File: config.mk
export PLATFORM = ihp-sg13g2
export DESIGN_NAME = instruction_fetch_unit
export DESIGN_NICKNAME = d
export VERILOG_FILES = /design/src/rtl/instruction_fetch_unit_pkg.sv /design/src/rtl/instruction_fetch_unit_pc_npc_regs.sv /design/src/rtl/instruction_fetch_unit.sv
export SDC_FILE = /design/constraint.sdc
export NUM_CORES = 1
export LEC_CHECK = 0
export BUFFER_PORTS_ARGS = -buffer_cell sg13g2_buf_2
export CAP_MARGIN = 40
export CORE_AREA = 18 18 148 151
export CTS_CLUSTER_SIZE = 5
export DETAILED_ROUTE_END_ITERATION = 16
export DIE_AREA = 0 0 166 169
export GPL_TIMING_DRIVEN = 0
export PLACE_DENSITY = 0.87
export SYNTH_ARGS = -nofsm -noshare
export SYNTH_HDL_FRONTEND = slang
export SYNTH_SLANG_ARGS = --single-unit
File: constraint.sdc
create_clock -name Clk -period 2.55 [get_ports Clk]
set_clock_uncertainty 0.1 [all_clocks]
set_input_delay 0.51 -clock Clk [delete_from_list [all_inputs] [get_ports Clk]]
set_output_delay 0.51 -clock Clk [all_outputs]
set_load 0.01 [all_outputs]
File: src/rtl/instruction_fetch_unit_pkg.sv
// instruction_fetch_unit_pkg
// Shared definitions for the SPARC V8 fetch stage: FSM state encoding,
// the RAM opcode used for instruction reads, and word-size constants.
package instruction_fetch_unit_pkg;

  typedef enum logic [1:0] {
    IDLE  = 2'd0,
    FETCH = 2'd1,
    HOLD  = 2'd2,
    ERROR = 2'd3
  } fetch_state_t;

  localparam logic [5:0]  RAM_OP_LOAD_WORD = 6'b000000;
  localparam int          INSTR_WIDTH      = 32;
  localparam logic [31:0] WORD_BYTES       = 32'd4;

  // Control-transfer targets are always word aligned.
  function automatic logic [31:0] word_align(input logic [31:0] addr);
    return {addr[31:2], 2'b00};
  endfunction

endpackage

File: src/rtl/instruction_fetch_unit_pc_npc_regs.sv
// pc_npc_regs
// PC/NPC register pair implementing SPARC delayed control transfer.
// On advance, PC takes the old NPC (so the delay slot is always fetched)
// and NPC takes either the aligned redirect target or NPC+4 (wraps mod 2^32).
// Ports:
//   clk, reset        rising-edge clock, synchronous active-high reset
//   advance           current instruction consumed this cycle
//   redirect          control transfer taken (only meaningful with advance)
//   redirect_target   new NPC, low two bits dropped
//   pc, npc           current PC and NPC
module pc_npc_regs
  import instruction_fetch_unit_pkg::*;
#(
  parameter logic [31:0] RESET_PC = 32'h0000_0000
) (
  input  logic        clk,
  input  logic        reset,
  input  logic        advance,
  input  logic        redirect,
  input  logic [31:0] redirect_target,
  output logic [31:0] pc,
  output logic [31:0] npc
);

  always_ff @(posedge clk) begin
    if (reset) begin
      pc  <= RESET_PC;
      npc <= RESET_PC + WORD_BYTES;
    end else if (advance) begin
      pc  <= npc;
      npc <= redirect ? word_align(redirect_target) : npc + WORD_BYTES;
    end
  end

endmodule

File: src/rtl/instruction_fetch_unit.sv
// instruction_fetch_unit
// Fetch stage ahead of the instruction register. Issues word reads to RAM at
// PC, waits for MFC, and holds the fetched word for the ControlUnit under a
// valid/ready handshake. A consume advances PC/NPC (with optional redirect).
// Optional feature macro: FETCH_TIMEOUT_EN -- when defined, a FETCH lasting
// MFC_TIMEOUT cycles without MFC lands in a sticky ERROR state.
// Ports:
//   Clk, RESET                 clock, synchronous active-high reset
//   ram_addr/opcode/enable     RAM read request (combinational from state/PC)
//   ram_data_in, MFC           RAM read data and completion strobe
//   ir_out, ir_valid, ir_ready instruction handshake toward ControlUnit
//   redirect, redirect_target  taken control transfer, sampled with consume
//   pc_out, npc_out            PC of the held/fetched instruction, NPC
//   fetch_error                sticky MFC timeout flag
module instruction_fetch_unit
  import instruction_fetch_unit_pkg::*;
#(
  parameter logic [31:0] RESET_PC    = 32'h0000_0000,
  parameter int          MFC_TIMEOUT = 15
) (
  input  logic                   Clk,
  input  logic                   RESET,
  output logic [31:0]            ram_addr,
  output logic [5:0]             ram_opcode,
  output logic                   ram_enable,
  input  logic [INSTR_WIDTH-1:0] ram_data_in,
  input  logic                   MFC,
  output logic [INSTR_WIDTH-1:0] ir_out,
  output logic                   ir_valid,
  input  logic                   ir_ready,
  input  logic                   redirect,
  input  logic [31:0]            redirect_target,
  output logic [31:0]            pc_out,
  output logic [31:0]            npc_out,
  output logic                   fetch_error
);

  fetch_state_t state;
  logic         consume;

  // A consume only happens while an instruction is actually held.
  assign consume = (state == HOLD) && ir_ready;

  pc_npc_regs #(
    .RESET_PC(RESET_PC)
  ) u_pc_npc (
    .clk             (Clk),
    .reset           (RESET),
    .advance         (consume),
    .redirect        (redirect),
    .redirect_target (redirect_target),
    .pc              (pc_out),
    .npc             (npc_out)
  );

  assign ram_enable = (state == FETCH);
  assign ram_addr   = pc_out;
  assign ram_opcode = RAM_OP_LOAD_WORD;

`ifdef FETCH_TIMEOUT_EN
  localparam int CNT_W = $clog2(MFC_TIMEOUT + 1);

  logic [CNT_W-1:0] timeout_count;
  logic             error_flag;

  assign fetch_error = error_flag;

  // FSM with timeout; MFC is checked before the count so a word arriving
  // on the limiting cycle is still captured.
  always_ff @(posedge Clk) begin
    if (RESET) begin
      state         <= IDLE;
      ir_out        <= '0;
      ir_valid      <= 1'b0;
      timeout_count <= '0;
      error_flag    <= 1'b0;
    end else begin
      unique case (state)
        IDLE: begin
          timeout_count <= '0;
          state         <= FETCH;
        end
        FETCH: begin
          if (MFC) begin
            ir_out   <= ram_data_in;
            ir_valid <= 1'b1;
            state    <= HOLD;
          end else begin
            timeout_count <= timeout_count + CNT_W'(1);
            if (timeout_count + CNT_W'(1) == CNT_W'(MFC_TIMEOUT)) begin
              error_flag <= 1'b1;
              state      <= ERROR;
            end
          end
        end
        HOLD: begin
          if (ir_ready) begin
            ir_valid      <= 1'b0;
            timeout_count <= '0;
            state         <= FETCH;
          end
        end
        ERROR: begin
          ir_valid <= 1'b0;
          state    <= ERROR;
        end
      endcase
    end
  end
`else
  logic unused_timeout;
  assign unused_timeout = (MFC_TIMEOUT != 0);
  assign fetch_error    = 1'b0;

  // FSM without timeout: FETCH waits for MFC indefinitely.
  always_ff @(posedge Clk) begin
    if (RESET) begin
      state    <= IDLE;
      ir_out   <= '0;
      ir_valid <= 1'b0;
    end else begin
      unique case (state)
        IDLE: state <= FETCH;
        FETCH: begin
          if (MFC) begin
            ir_out   <= ram_data_in;
            ir_valid <= 1'b1;
            state    <= HOLD;
          end
        end
        HOLD: begin
          if (ir_ready) begin
            ir_valid <= 1'b0;
            state    <= FETCH;
          end
        end
        ERROR: begin
          ir_valid <= 1'b0;
          state    <= ERROR;
        end
      endcase
    end
  end
`endif

endmodule

After elaboration in Yosys (flattened, before gate mapping) --
Index checks and enable logic that the tools add are counted.
Cells by class: muxes and demuxes 7, reductions and logical operators 6, eq/ne operators 5, add/sub/neg operators 1
Operators by type and width (count):
- adder 32 x 3 -> 32 bit (second input constant) | 1
- two-way mux 32 bit | 1
- one-hot mux 2 bit (4 select lines) | 1
- equality test 2 bit (second input constant) | 2
- two-way mux 2 bit | 2
- AND reduction 2 bit | 2
- one-hot mux 1 bit (3 select lines) | 1
- AND reduction 3 bit | 1
- nonzero test 3 bit | 1
- equality test 2 x 1 -> 1 bit (second input constant) | 1
- logical NOT 2 bit | 1
- two-way mux 1 bit | 2
- != test 2 x 1 -> 1 bit (second input constant) | 1
- != test 2 bit (second input constant) | 1
- logical AND 1 bit | 1
Word-level totals: output and inout bits 137, logic and storage cells 24, input port bits 69, bits in registers 99

Logic depth before layout (Yosys ltp) --
Gate-level depths: netlist of the first run.
depth in word-level cells 3, gate-level depth with buffers 8, depth with buffers taken out 5

Cells and area by module --
Synthesis of the first run repeated with hierarchy kept, for this count alone.
Unflattened totals: cell total of the unflattened synthesis 569, area total of the unflattened synthesis 9288.9 um^2
Modules (own cells, without submodules):
- pc_npc_regs | cells an instance 407, seq. area each 2939.3 um^2, times used 1, area an instance 6088.4 um^2
- instruction_fetch_unit | cells an instance 162, seq. area each 1714.6 um^2, times used 1, area an instance 3200.5 um^2

Worst setup path before layout of the first run --
OpenSTA, ideal clock, no wires.
path type input port to flip-flop, start point in ir_ready, end point reg u_pc_npc.pc[30], stages 7, setup time 0.126 ns, setup slack 1.103 ns, data arrival time 1.221 ns, path buffers 3, path through nor2b_1 -> and2_1 -> buf_2 -> buf_2 -> buf_1 -> nand2_1 -> a21oi_1
Between the ends: word-level cells in the longest chain between the ends 1
RTL lines:
- from (decl) | RTL line instruction_fetch_unit.sv:30 | input logic ir_ready,
- logical AND 1 bit | RTL line instruction_fetch_unit.sv:42 | assign consume = (state == HOLD) && ir_ready;
- to (signal assigned) | RTL line instruction_fetch_unit_pc_npc_regs.sv:30 | pc <= npc;
- to (decl) | RTL line instruction_fetch_unit_pc_npc_regs.sv:21 | output logic [31:0] pc,
Every way passes these cells. A chain may end at the register's enable or synchronous reset.

Worst setup path after layout of the first run --
start point in ir_ready, end point reg u_pc_npc.npc[16]
Between the ends: word-level cells in the longest chain between the ends 1
RTL lines:
- logical AND 1 bit | RTL line instruction_fetch_unit.sv:42
- to (signal assigned) | RTL line instruction_fetch_unit_pc_npc_regs.sv:28 | npc <= RESET_PC + WORD_BYTES;
- to (signal assigned) | RTL line instruction_fetch_unit_pc_npc_regs.sv:31 | npc <= redirect ? word_align(redirect_target) : npc + WORD_BYTES;
- to (decl) | RTL line instruction_fetch_unit_pc_npc_regs.sv:22 | output logic [31:0] npc
Every way passes these cells.

==> flow_metrics.tcl, run 1 <==
set metrics [dict create \
    rows 34 \
    outcome "finished with violations" \
    clk_pin_slew_worst_paths_ps 30 \
    setup_viol 0 \
    cpMostUsedCell "buf_2" \
    crit_slowest_cell "buf_1" \
    crit_chain "buf_2, nor2b_1, and2_1, buf_2, buf_1, buf_2, buf_1, buf_2, buf_1, o21ai_1, a21oi_1" \
    fin_hold_ws_ps 196.8 \
    initial_core_util_pct 54.49 \
    n_tap_cell 0 \
    crit_cells 11 \
    clockBufferDepth 2 \
    worst-path-buf-inv 7 \
    die_height_um 169 \
    clock_sinks 95 \
    syn_area_um2 9076 \
    drcViolationCount 0 \
    placed_area_um2 11820 \
    crit_path_max_incr_delay_ps 230 \
    ys_warn_count 1 \
    cts_inserted_buffers 17 \
    hold_violations 0 \
    drive_gt1_share_pct 24.00 \
    ff2ff_path_depth 10 \
    antenna_found_initial 0 \
    final_common_cell "buf_2" \
    maxCapViolCount 0 \
    multi_input_area_um2 3616 \
    dp_slack_ps 269.8 \
    cp_top_family "buffers and inverters" \
    failed_checks "max-fanout violations" \
    tns_ps 0 \
    drv_slew 0 \
    drt_iter0_drc 313 \
    cts_max_level 4 \
    drt_wl_total_mm 24.25 \
    dr.pass1.iters 4 \
    rsz0062_at_grt "no" \
    critPathRequiredTime_ps 2660 \
    grt_max_degree 17 \
    hold_buffers 0 \
    tritoncts "built" \
    path_class "in -> reg" \
    synth.distinct_cells 35 \
    timing.rr.end "u_pc_npc.npc[16]$_SDFFE_PP0P_" \
    ant_nets 0 \
    synth_top_cell_by_area "dfrbpq_1" \
    hold_start "ir_out[25]$_SDFFE_PP0P_" \
    register_area_um2 4654 \
    fin_crit_ps 1940 \
    arrival_ps 2050 \
    mostFrequentLayoutCells "buf_2, nand2_1, buf_1" \
    end_kind "flop" \
    metal3WireLength_mm 10.69 \
    wl_metal2_mm 11.82 \
    relSlewSlack_pct 83.45 \
    postCtsSetupBuffers 0 \
    synth_top_area_share_pct 51.28 \
    max_freq_mhz 515.4 \
    power.density_nw_per_um2 257.1 \
    via_per_inst 5.501 \
    ir_drop_mv 5.700 \
    regToRegSetupSlack_ps 660 \
    wire_per_inst_um 25.63 \
    ctsResizeCount 0 \
    design_area_um2 12220 \
    layout_setup_ws_ps 609.8 \
    pin_count 206 \
    diodes 0 \
    syn_area_per_cell_um2 15.20 \
    grt_pass1_wl_mm 36.41 \
    clk_latency_ps 340 \
    min_path_type "reg -> reg" \
    route.metal4.wl_mm 1.609 \
    layout.nets 1016 \
    gr-total-overflow 0 \
    tightest_slew_ps 415.1 \
    cts_root_buf "buf_4" \
    hold_depth 2 \
    grt_usage_pct 11.53 \
    yosysSeqAreaShare_pct 51.28 \
    p_leak_nw 346.7 \
    start_kind "primary input" \
    path_max_fanout 8 \
    ys_top_cells_by_area "dfrbpq_1, nand2_1, a21oi_1" \
    core_area_um2 16660 \
    die_area_um2 28050 \
    port_buffers 188 \
    syn_inst 597 \
    dpl.hpwl_mm 19.70 \
    hold_end "ir_out[25]$_SDFFE_PP0P_" \
    ys_seq_elements 95 \
    drv_fanout 1 \
    fillers 793 \
    grt_pass1_vias 5177 \
    gp_congestion 0.5794 \
    die_w_um 166 \
    area_growth_pct 34.61 \
    cp-startpoint "ir_ready" \
    r2r-start "state[0]$_SDFFE_PP0P_" \
    fin_crit_sh_pct 76.09 \
    num_vias 5204 \
]
state kept, by name, indices dropped and copies added (netlist names):
name	flops
u_pc_npc.npc	30
state	2
u_pc_npc.pc	30
ir_valid	1
ir_out	32
cells in the mapped netlist:
master    count
nor3_1       12
nand2b_1      6
buf_8         4
or3_1         2
buf_1        78
a21o_1        6
tielo         1
nor4_2        2
nor2_2        1
tiehi         1
or3_2         1
and4_2        2
dfrbpq_1     95
a21oi_2       1
a221oi_1     10
or4_1         2
mux2_1        5
a21oi_1      85
and4_1        3
and2_1       10
buf_2         9
nand4_1       6
nor2b_1       4
or2_1         1
mux2_2        1
and3_1        7
nand3b_1      2
nor2_1       23
nor3_2        1
nand2_1     146
o21ai_1      38
inv_1         9
a22oi_1       5
nand3_1      10
nor4_1        8
metrics by stage:
stage,utilization (%),instances,power (W)
final,73.34,946,0.003140
after global routing,73.34,946,0.003232
after CTS,73.34,946,0.003146
after detailed placement,70.96,928,0.002313
after global placement,69.35,891,0.002295
after floorplan,-,703,0.002202
worst register-to-register path: cells and delay by family (launching register included):
| kind | cells | stage delay [ps] |
|---|---|---|
| buf+inv | 6 | 1020 |
| flops | 1 | 220 |
| compound gates | 2 | 210 |
| simple gates | 2 | 210 |
cell type report:
type,instances,share of cell area [%]
clock buffers,17,3.208
multi-input cells,400,29.60
plain buffers,91,6.075
inverters,9,0.4010
flip-flops and latches,95,38.10
repair buffers,225,16.16
clock inverters,1,0.04456
tie cells,108,6.416
power breakdown:
part           switching [W]  internal (W)
clock               0.000368      0.000475
sequential         0.0000164       0.00206
combinational       0.000137     0.0000878
total               0.000521       0.00262
cells by family (layout without fill, tap and decap cells):
family / Yosys count / in the layout / share of synthesized area (%)
buffers and inverters: 100 / 343 / 8.717
other: 2 / 108 / 0.1599
DFF: 95 / 95 / 51.28
muxes: 6 / 6 / 1.220
AOI/OAI and AO/OA: 145 / 145 / 15.49
and+or+nand+nor: 249 / 249 / 23.13
per-layer routing:
metal | vias to the layer above | track usage, % | share of wire [%]
Metal4 | 11 | 0.7230 | 6.6
Metal1 | 2649 | - | -
Metal5 | - | 0 | 0.51
Metal3 | 244 | 17.86 | 44
Metal2 | 2300 | 29.08 | 49
worst max-delay path by stage:
| stage | slack, ps | to |
|---|---|---|
| CTS | 620 | u_pc_npc.npc[16]$_SDFFE_PP0P_ |
| floorplan | 1100 | u_pc_npc.pc[30]$_SDFFE_PP0P_ |
| global placement | 680 | u_pc_npc.pc[28]$_SDFFE_PP0P_ |
| global route | 480 | u_pc_npc.pc[28]$_SDFFE_PP0P_ |
| finish | 610 | u_pc_npc.npc[16]$_SDFFE_PP0P_ |
| detailed placement | 270 | u_pc_npc.pc[28]$_SDFFE_PP0P_ |
(Power assumes the default switching activity.)
==> run 2, diff against run 1 <==
- ABC_AREA: not set -> 1
- CORE_AREA: 18 18 148 151 -> 18 18 150 153
- DIE_AREA: 0 0 166 169 -> 0 0 168 171
- PLACE_DENSITY: 0.87 -> 0.81
- clock period: 2.55 -> 1.89 ns (I/O delays scaled with it)
==> run 2 against run 1 <==
Effect of this change:
- the run ends with max-fanout violations, negative setup slack unresolved
- sequential power rose by 50%
- setup slack got worse by 1100 ps
- clock-buffer cell count grew 14
- sequential cell count unchanged
- routed wire length fell by 2.0%
- global-route usage fell by 0.46 points
- critical endpoint is now u_pc_npc.npc[29]$_SDFFE_PP0P_
- highest routed layer is now Metal4
==> flow_metrics.tcl, run 2 <==
set metrics [dict create \
    layout.nets 1037 \
    synth_comb_area_leader "compound AO/OA/AOI/OAI gates" \
    grt_pass1_wl_mm 35.12 \
    crit_chain "nand3_1, buf_2, nor3_2, nand4_1, buf_2, nor3_2, nand4_1, nor3_2, nand4_1, nor3_2, nand4_1, nor3_2, buf_2, nand2_2, o21ai_1, nand3_1, a21oi_1" \
    clockBufferDepth 2 \
    pwr-share-seq_pct 60.7 \
    ys_top_cells_by_area "dfrbpq_1, a21oi_1, o21ai_1" \
    reg.largest.list "ir_out x32, u_pc_npc.npc x30, u_pc_npc.pc x30" \
    grt_max_degree 17 \
    total_power_w 0.005130 \
    syn_area_um2 8568 \
    syn_area_per_cell_um2 15.00 \
    cpMostUsedCell "nor3_2" \
    dpl.hpwl_mm 18.52 \
    die_area_um2 28730 \
    switchingPower_w 0.001071 \
    clock_sinks 95 \
    dr.pass1.iters 4 \
    drv_slew 0 \
    p_leak_nw 389.7 \
    ff2ff_path_depth 17 \
    fin_crit_sh_pct 127.7 \
    min_path_type "in -> reg" \
    largest_register_ffs 32 \
    dp.cells 901 \
    layout.cells.non_filler 981 \
    setup_viol 18 \
    drt_iter0_drc 350 \
    cts_max_level 4 \
    power.density_nw_per_um2 419.7 \
    synth_top_cell_by_area "dfrbpq_1" \
    tightest_slew_ps 313.3 \
    grt_usage_pct 11.07 \
    ys_warn_count 1 \
    syn_inst 571 \
    rows 35 \
    synth_top_area_share_pct 54.32 \
    drive_gt1_share_pct 24.57 \
    path_max_fanout 3 \
    cts_root_buf "buf_4" \
    clk_latency_ps 340 \
    diodes 0 \
    grt_pass1_vias 4940 \
    design_area_um2 12220 \
    synth_commonest_cells "a21oi_1, dfrbpq_1, o21ai_1" \
    failed_checks "max-fanout violations, negative setup slack" \
    maxCapViolCount 0 \
    gr-total-overflow 0 \
    drcViolationCount 0 \
    drt_wl_total_mm 23.76 \
    relSlewSlack_pct 87.50 \
    start_kind "flop" \
    ys_seq_elements 95 \
    dominantRegCellSynth "dfrbpq_1" \
    ant_nets 0 \
    core_area_um2 17400 \
    initial_core_util_pct 49.24 \
    arrival_ps 2530 \
    critPathRequiredTime_ps 2000 \
    fin_crit_ps 2413 \
    cts_inserted_buffers 17 \
    die_height_um 171 \
    pin_count 206 \
    combPwrFrac_pct 15.0 \
    drv_fanout 1 \
    placed_area_um2 11310 \
    num_vias 5015 \
    power_frac_clock_pct 24.4 \
    mostFrequentLayoutCells "buf_2, buf_1, a21oi_1" \
    synth.distinct_cells 21 \
    fin_util_pct 70.25 \
    synth.most_common_cell "a21oi_1" \
    hold_depth 3 \
    synthSimpleGateAreaFrac_pct 10.72 \
    p_sw_share_pct 20.89 \
    synth-compound-area-share_pct 22.05 \
    top_register "ir_out" \
    rsz0062_at_grt "yes" \
    n_tap_cell 0 \
    tritoncts "built" \
    end_kind "flop" \
    p_int_w 0.004058 \
    synthXorXnorAreaFrac_pct 1.355 \
    via_per_inst 5.112 \
    area_growth_pct 42.67 \
    hold_violations 0 \
    worst-path-buf-inv 3 \
    wire_per_inst_um 24.22 \
    crit_path_max_incr_delay_ps 190 \
    max_freq_mhz 414.4 \
    final_common_cell "buf_2" \
    clk_pin_slew_worst_paths_ps 40 \
    crit_slowest_cell "dfrbpq_2" \
    antenna_found_initial 0 \
    port_buffers 188 \
    gp_congestion 0.5836 \
    path_class "reg -> reg" \
    cp_top_family "simple AND/OR/NAND/NOR gates" \
    layout_setup_ws_ps -523.3 \
    crit_cells 17 \
    die_w_um 168 \
    yosysSeqAreaShare_pct 54.32 \
    outcome "finished with violations" \
    ir_drop_mv 7.799 \
    synthMuxAreaShare_pct 0 \
]
[run 2: cell types whose count changed after synthesis, moves of 8 or more]
| cell | delta |
|---|---|
| nor2_1 | -11 |
| o21ai_1 | +52 |
| xnor2_1 | +8 |
| nor4_1 | -8 |
| nand2_1 | -98 |
| inv_1 | +64 |
| a21oi_1 | +27 |
[run 2: cell families (layout without fill, tap and decap cells)]
kind of cell | after synthesis | in the layout
AO/OA/AOI/OAI | 206 | 206
buffers and inverters | 152 | 456
other | 2 | 108
AND/OR/NAND/NOR | 108 | 108
XOR/XNOR | 8 | 8
flip-flops | 95 | 95
[run 2: final cells by class]
cell class	instances	area, um2
plain buffers	79	578.8
inverters	73	397.4
multi-input cells	322	2963
fillers	870	5176
tie cells	108	783.8
repair buffers	272	2342
clock inverters	1	5.443
clock buffers	31	493.5
flip-flops and latches	95	4659
[run 2: worst min-delay path, cell delays in order]
cell	delay (ps)
buf_2	60
inv_1	30
a21oi_1	40
[run 2: power by group through the flow]
stage / logic, W / clock network [W] / registers [W]
final: 0.000768 / 0.00125 / 0.00311
after global routing: 0.000848 / 0.00135 / 0.00313
after CTS: 0.000759 / 0.00127 / 0.00311
after detailed placement: 0.000752 / 0 / 0.00314
after global placement: 0.000698 / 0 / 0.00314
after floorplan: 0.000323 / 0 / 0.00316
[run 2: worst paths after layout]
| kind | from | end | slack (ps) |
|---|---|---|---|
| max | u_pc_npc.npc[3]$_SDFFE_PP0P_ | u_pc_npc.npc[29]$_SDFFE_PP0P_ | -520 |
| min | ram_data_in[11] | ir_out[11]$_SDFFE_PP0P_ | 100 |
| min reg2reg | u_pc_npc.pc[22]$_SDFFE_PP0P_ | u_pc_npc.pc[22]$_SDFFE_PP0P_ | 200 |
| max reg2reg | u_pc_npc.npc[3]$_SDFFE_PP0P_ | u_pc_npc.npc[29]$_SDFFE_PP0P_ | -520 |
[run 2: stage by stage]
step / hold slack, ps / setup WS, ps / setup TNS (ps)
floorplan: 196.4 / -568.4 / -4127
global placement: 186.2 / -1077 / -9793
detailed placement: 198.3 / -1080 / -9704
CTS: 82.35 / -628.5 / -6828
global route: 71.34 / -720.6 / -8522
finish: 98.97 / -523.3 / -5517
[run 2: timing repair]
| action | CTS | global route |
|---|---|---|
| setup buffers | 43 | 42 |
| pin swaps | 14 | 26 |
| setup endpoints to repair | 15 | 50 |
| hold buffers | 0 | 0 |
| gates resized for setup | 4 | 19 |
[run 2: routing by layer]
layer,wire (um),track usage [%]
Metal5,0,0
Metal3,10590,16.99
Metal4,1738,1.041
Metal2,11440,27.81
==> run 3, diff against run 2 <==
- ABC_AREA: 1 -> not set
- CORE_AREA: 18 18 150 153 -> 18 18 153 156
- DIE_AREA: 0 0 168 171 -> 0 0 171 174
==> run 3 against run 2 <==
Effect of this change:
- the flow finishes with violations (max-fanout violations)
- design area unchanged
- worst hold slack improved by 4.5 ps
- setup slack improved by 670 ps
- sequential share of layout area about the same
- combinational power decreased by 61%
- power decreased by 17%
- global-route usage decreased by 0.23 points
- routed wire length increased by 1.6%
- via count increased by 1.2%
==> flow_metrics.tcl, run 3 (synthesis results as in run 1) <==
set metrics [dict create \
    drv_fanout 1 \
    critPathRequiredTime_ps 2000 \
    clock_sinks 95 \
    path_max_fanout 8 \
    clk_latency_ps 340 \
    arrival_ps 1850 \
    cts_max_level 4 \
    min_path_type "in -> reg" \
    grt_pass1_vias 5130 \
    r2r-start "u_pc_npc.npc[2]$_SDFFE_PP1P_" \
    n_tap_cell 0 \
    wire_per_inst_um 25.51 \
    setup_viol 0 \
    largest_register_ffs 32 \
    drv_slew 0 \
    die_area_um2 29750 \
    tritoncts "built" \
    num_vias 5074 \
    dpl.hpwl_mm 19.69 \
    port_buffers 188 \
    drt_wl_total_mm 24.14 \
    drcViolationCount 0 \
    top_register "ir_out" \
    fin_hold_ws_ps 103.4 \
    tightest_slew_ps 374.3 \
    pin_count 206 \
    core_area_um2 18290 \
    grt_max_degree 17 \
    relSlewSlack_pct 85.07 \
    maxCapViolCount 0 \
    dr.pass1.iters 5 \
    initial_core_util_pct 49.62 \
    layout_setup_ws_ps 143.6 \
    gr-total-overflow 0 \
    cts_inserted_buffers 17 \
    grt_pass1_wl_mm 36.23 \
    dp_slack_ps -266.2 \
    p_leak_nw 443.2 \
    dp.cells 928 \
    path_class "reg -> reg" \
    layout.nets 1016 \
    postCtsSetupBuffers 0 \
    regToRegSetupSlack_ps 140 \
    ctsResizeCount 0 \
    layout.cells.non_filler 946 \
    ir_drop_mv 6.765 \
    tns_ps 0 \
    die_height_um 174 \
    area_growth_pct 34.69 \
    design_area_um2 12220 \
    drt_iter0_drc 253 \
    rows 36 \
    antenna_found_initial 0 \
    failed_checks "max-fanout violations" \
    start_kind "flop" \
    outcome "finished with violations" \
    clockBufferDepth 2 \
    clk_pin_slew_worst_paths_ps 40 \
    end_kind "flop" \
    hold_depth 3 \
    cts_root_buf "buf_4" \
    ant_nets 0 \
    diodes 0 \
    fin_crit_sh_pct 92.40 \
    hold_buffers 0 \
    grt_usage_pct 10.84 \
    ff2ff_path_depth 10 \
    hold_end "ir_out[5]$_SDFFE_PP0P_" \
    placed_area_um2 11820 \
    die_w_um 171 \
    hold_violations 0 \
    final_common_cell "buf_2" \
    power.density_nw_per_um2 347.6 \
    max_freq_mhz 572.6 \
    hold_start "ram_data_in[5]" \
    timing.rr.end "u_pc_npc.npc[19]$_SDFFE_PP0P_" \
    via_per_inst 5.364 \
    rsz0062_at_grt "no" \
    mostFrequentLayoutCells "buf_2, nand2_1, buf_1" \
    drive_gt1_share_pct 24.42 \
    reg.largest.list "ir_out x32, u_pc_npc.npc x30, u_pc_npc.pc x30" \
    fin_crit_ps 1746 \
    gp_congestion 0.5848 \
]
## run 3: cell count changes in the layout (fill, tap and decap cells not counted), sizes merged, moves of 6 or more
cell / previous run / this run
nor4: 0 / 10
a221oi: 3 / 10
and3: 0 / 7
xnor2: 8 / 0
buf: 382 / 333
nor2: 12 / 24
mux2: 0 / 6
a21oi: 112 / 86
nand2: 49 / 146
o21ai: 90 / 38
inv: 74 / 10
nand3: 16 / 10
and2: 3 / 10
## run 3: how the worst max path moves through the flow
stage / from / to / slack (ps)
2_1_floorplan: u_pc_npc.npc[11]$_SDFFE_PP0P_ / u_pc_npc.npc[30]$_SDFFE_PP0P_ / 480
3_3_place_gp: ir_ready / u_pc_npc.pc[28]$_SDFFE_PP0P_ / 140
3_5_place_dp: ir_ready / u_pc_npc.pc[28]$_SDFFE_PP0P_ / -270
4_1_cts: state[0]$_SDFFE_PP0P_ / u_pc_npc.pc[28]$_SDFFE_PP0P_ / 0.2
5_1_grt: u_pc_npc.npc[2]$_SDFFE_PP1P_ / u_pc_npc.npc[19]$_SDFFE_PP0P_ / 60
6_report: u_pc_npc.npc[2]$_SDFFE_PP1P_ / u_pc_npc.npc[19]$_SDFFE_PP0P_ / 140
## run 3: area by class of cell
type | instances | area, um2
timing repair buffer | 225 | 1981
clock buffer | 17 | 391.9
buffer | 91 | 742.1
clock inverter | 1 | 5.443
fill | 945 | 6066
sequential | 95 | 4654
tie | 108 | 783.8
inverter | 9 | 48.99
multi-input combinational | 400 | 3616
## run 3: power by group
part           switching, W  internal (W)
clock network      0.000509      0.000641
logic              0.000183      0.000119
registers         0.0000220       0.00277
## run 3: metal layers
metal,vias to the layer above,GRT usage (%),wire [um]
Metal5,-,0,9
Metal4,2,0.04473,1099
Metal2,2259,26.42,12060
Metal1,2650,-,-
Metal3,163,17.70,10970
## run 3: per-stage QoR
step	util, %	power [W]
after floorplan	-	0.002971
after global placement	63.15	0.003099
after detailed placement	64.62	0.003122
after CTS	66.80	0.004259
after global routing	66.84	0.004373
final	66.84	0.004249
## run 3: worst max-delay path, cell delays in order, from the launching register on
cell and delay [ps]:
dfrbpq_1 210, buf_8 90, buf_1 150, and4_1 170, buf_2 110, and4_1 160
buf_2 80, buf_1 150, nand3_1 140, or2_1 130, a221oi_1 130
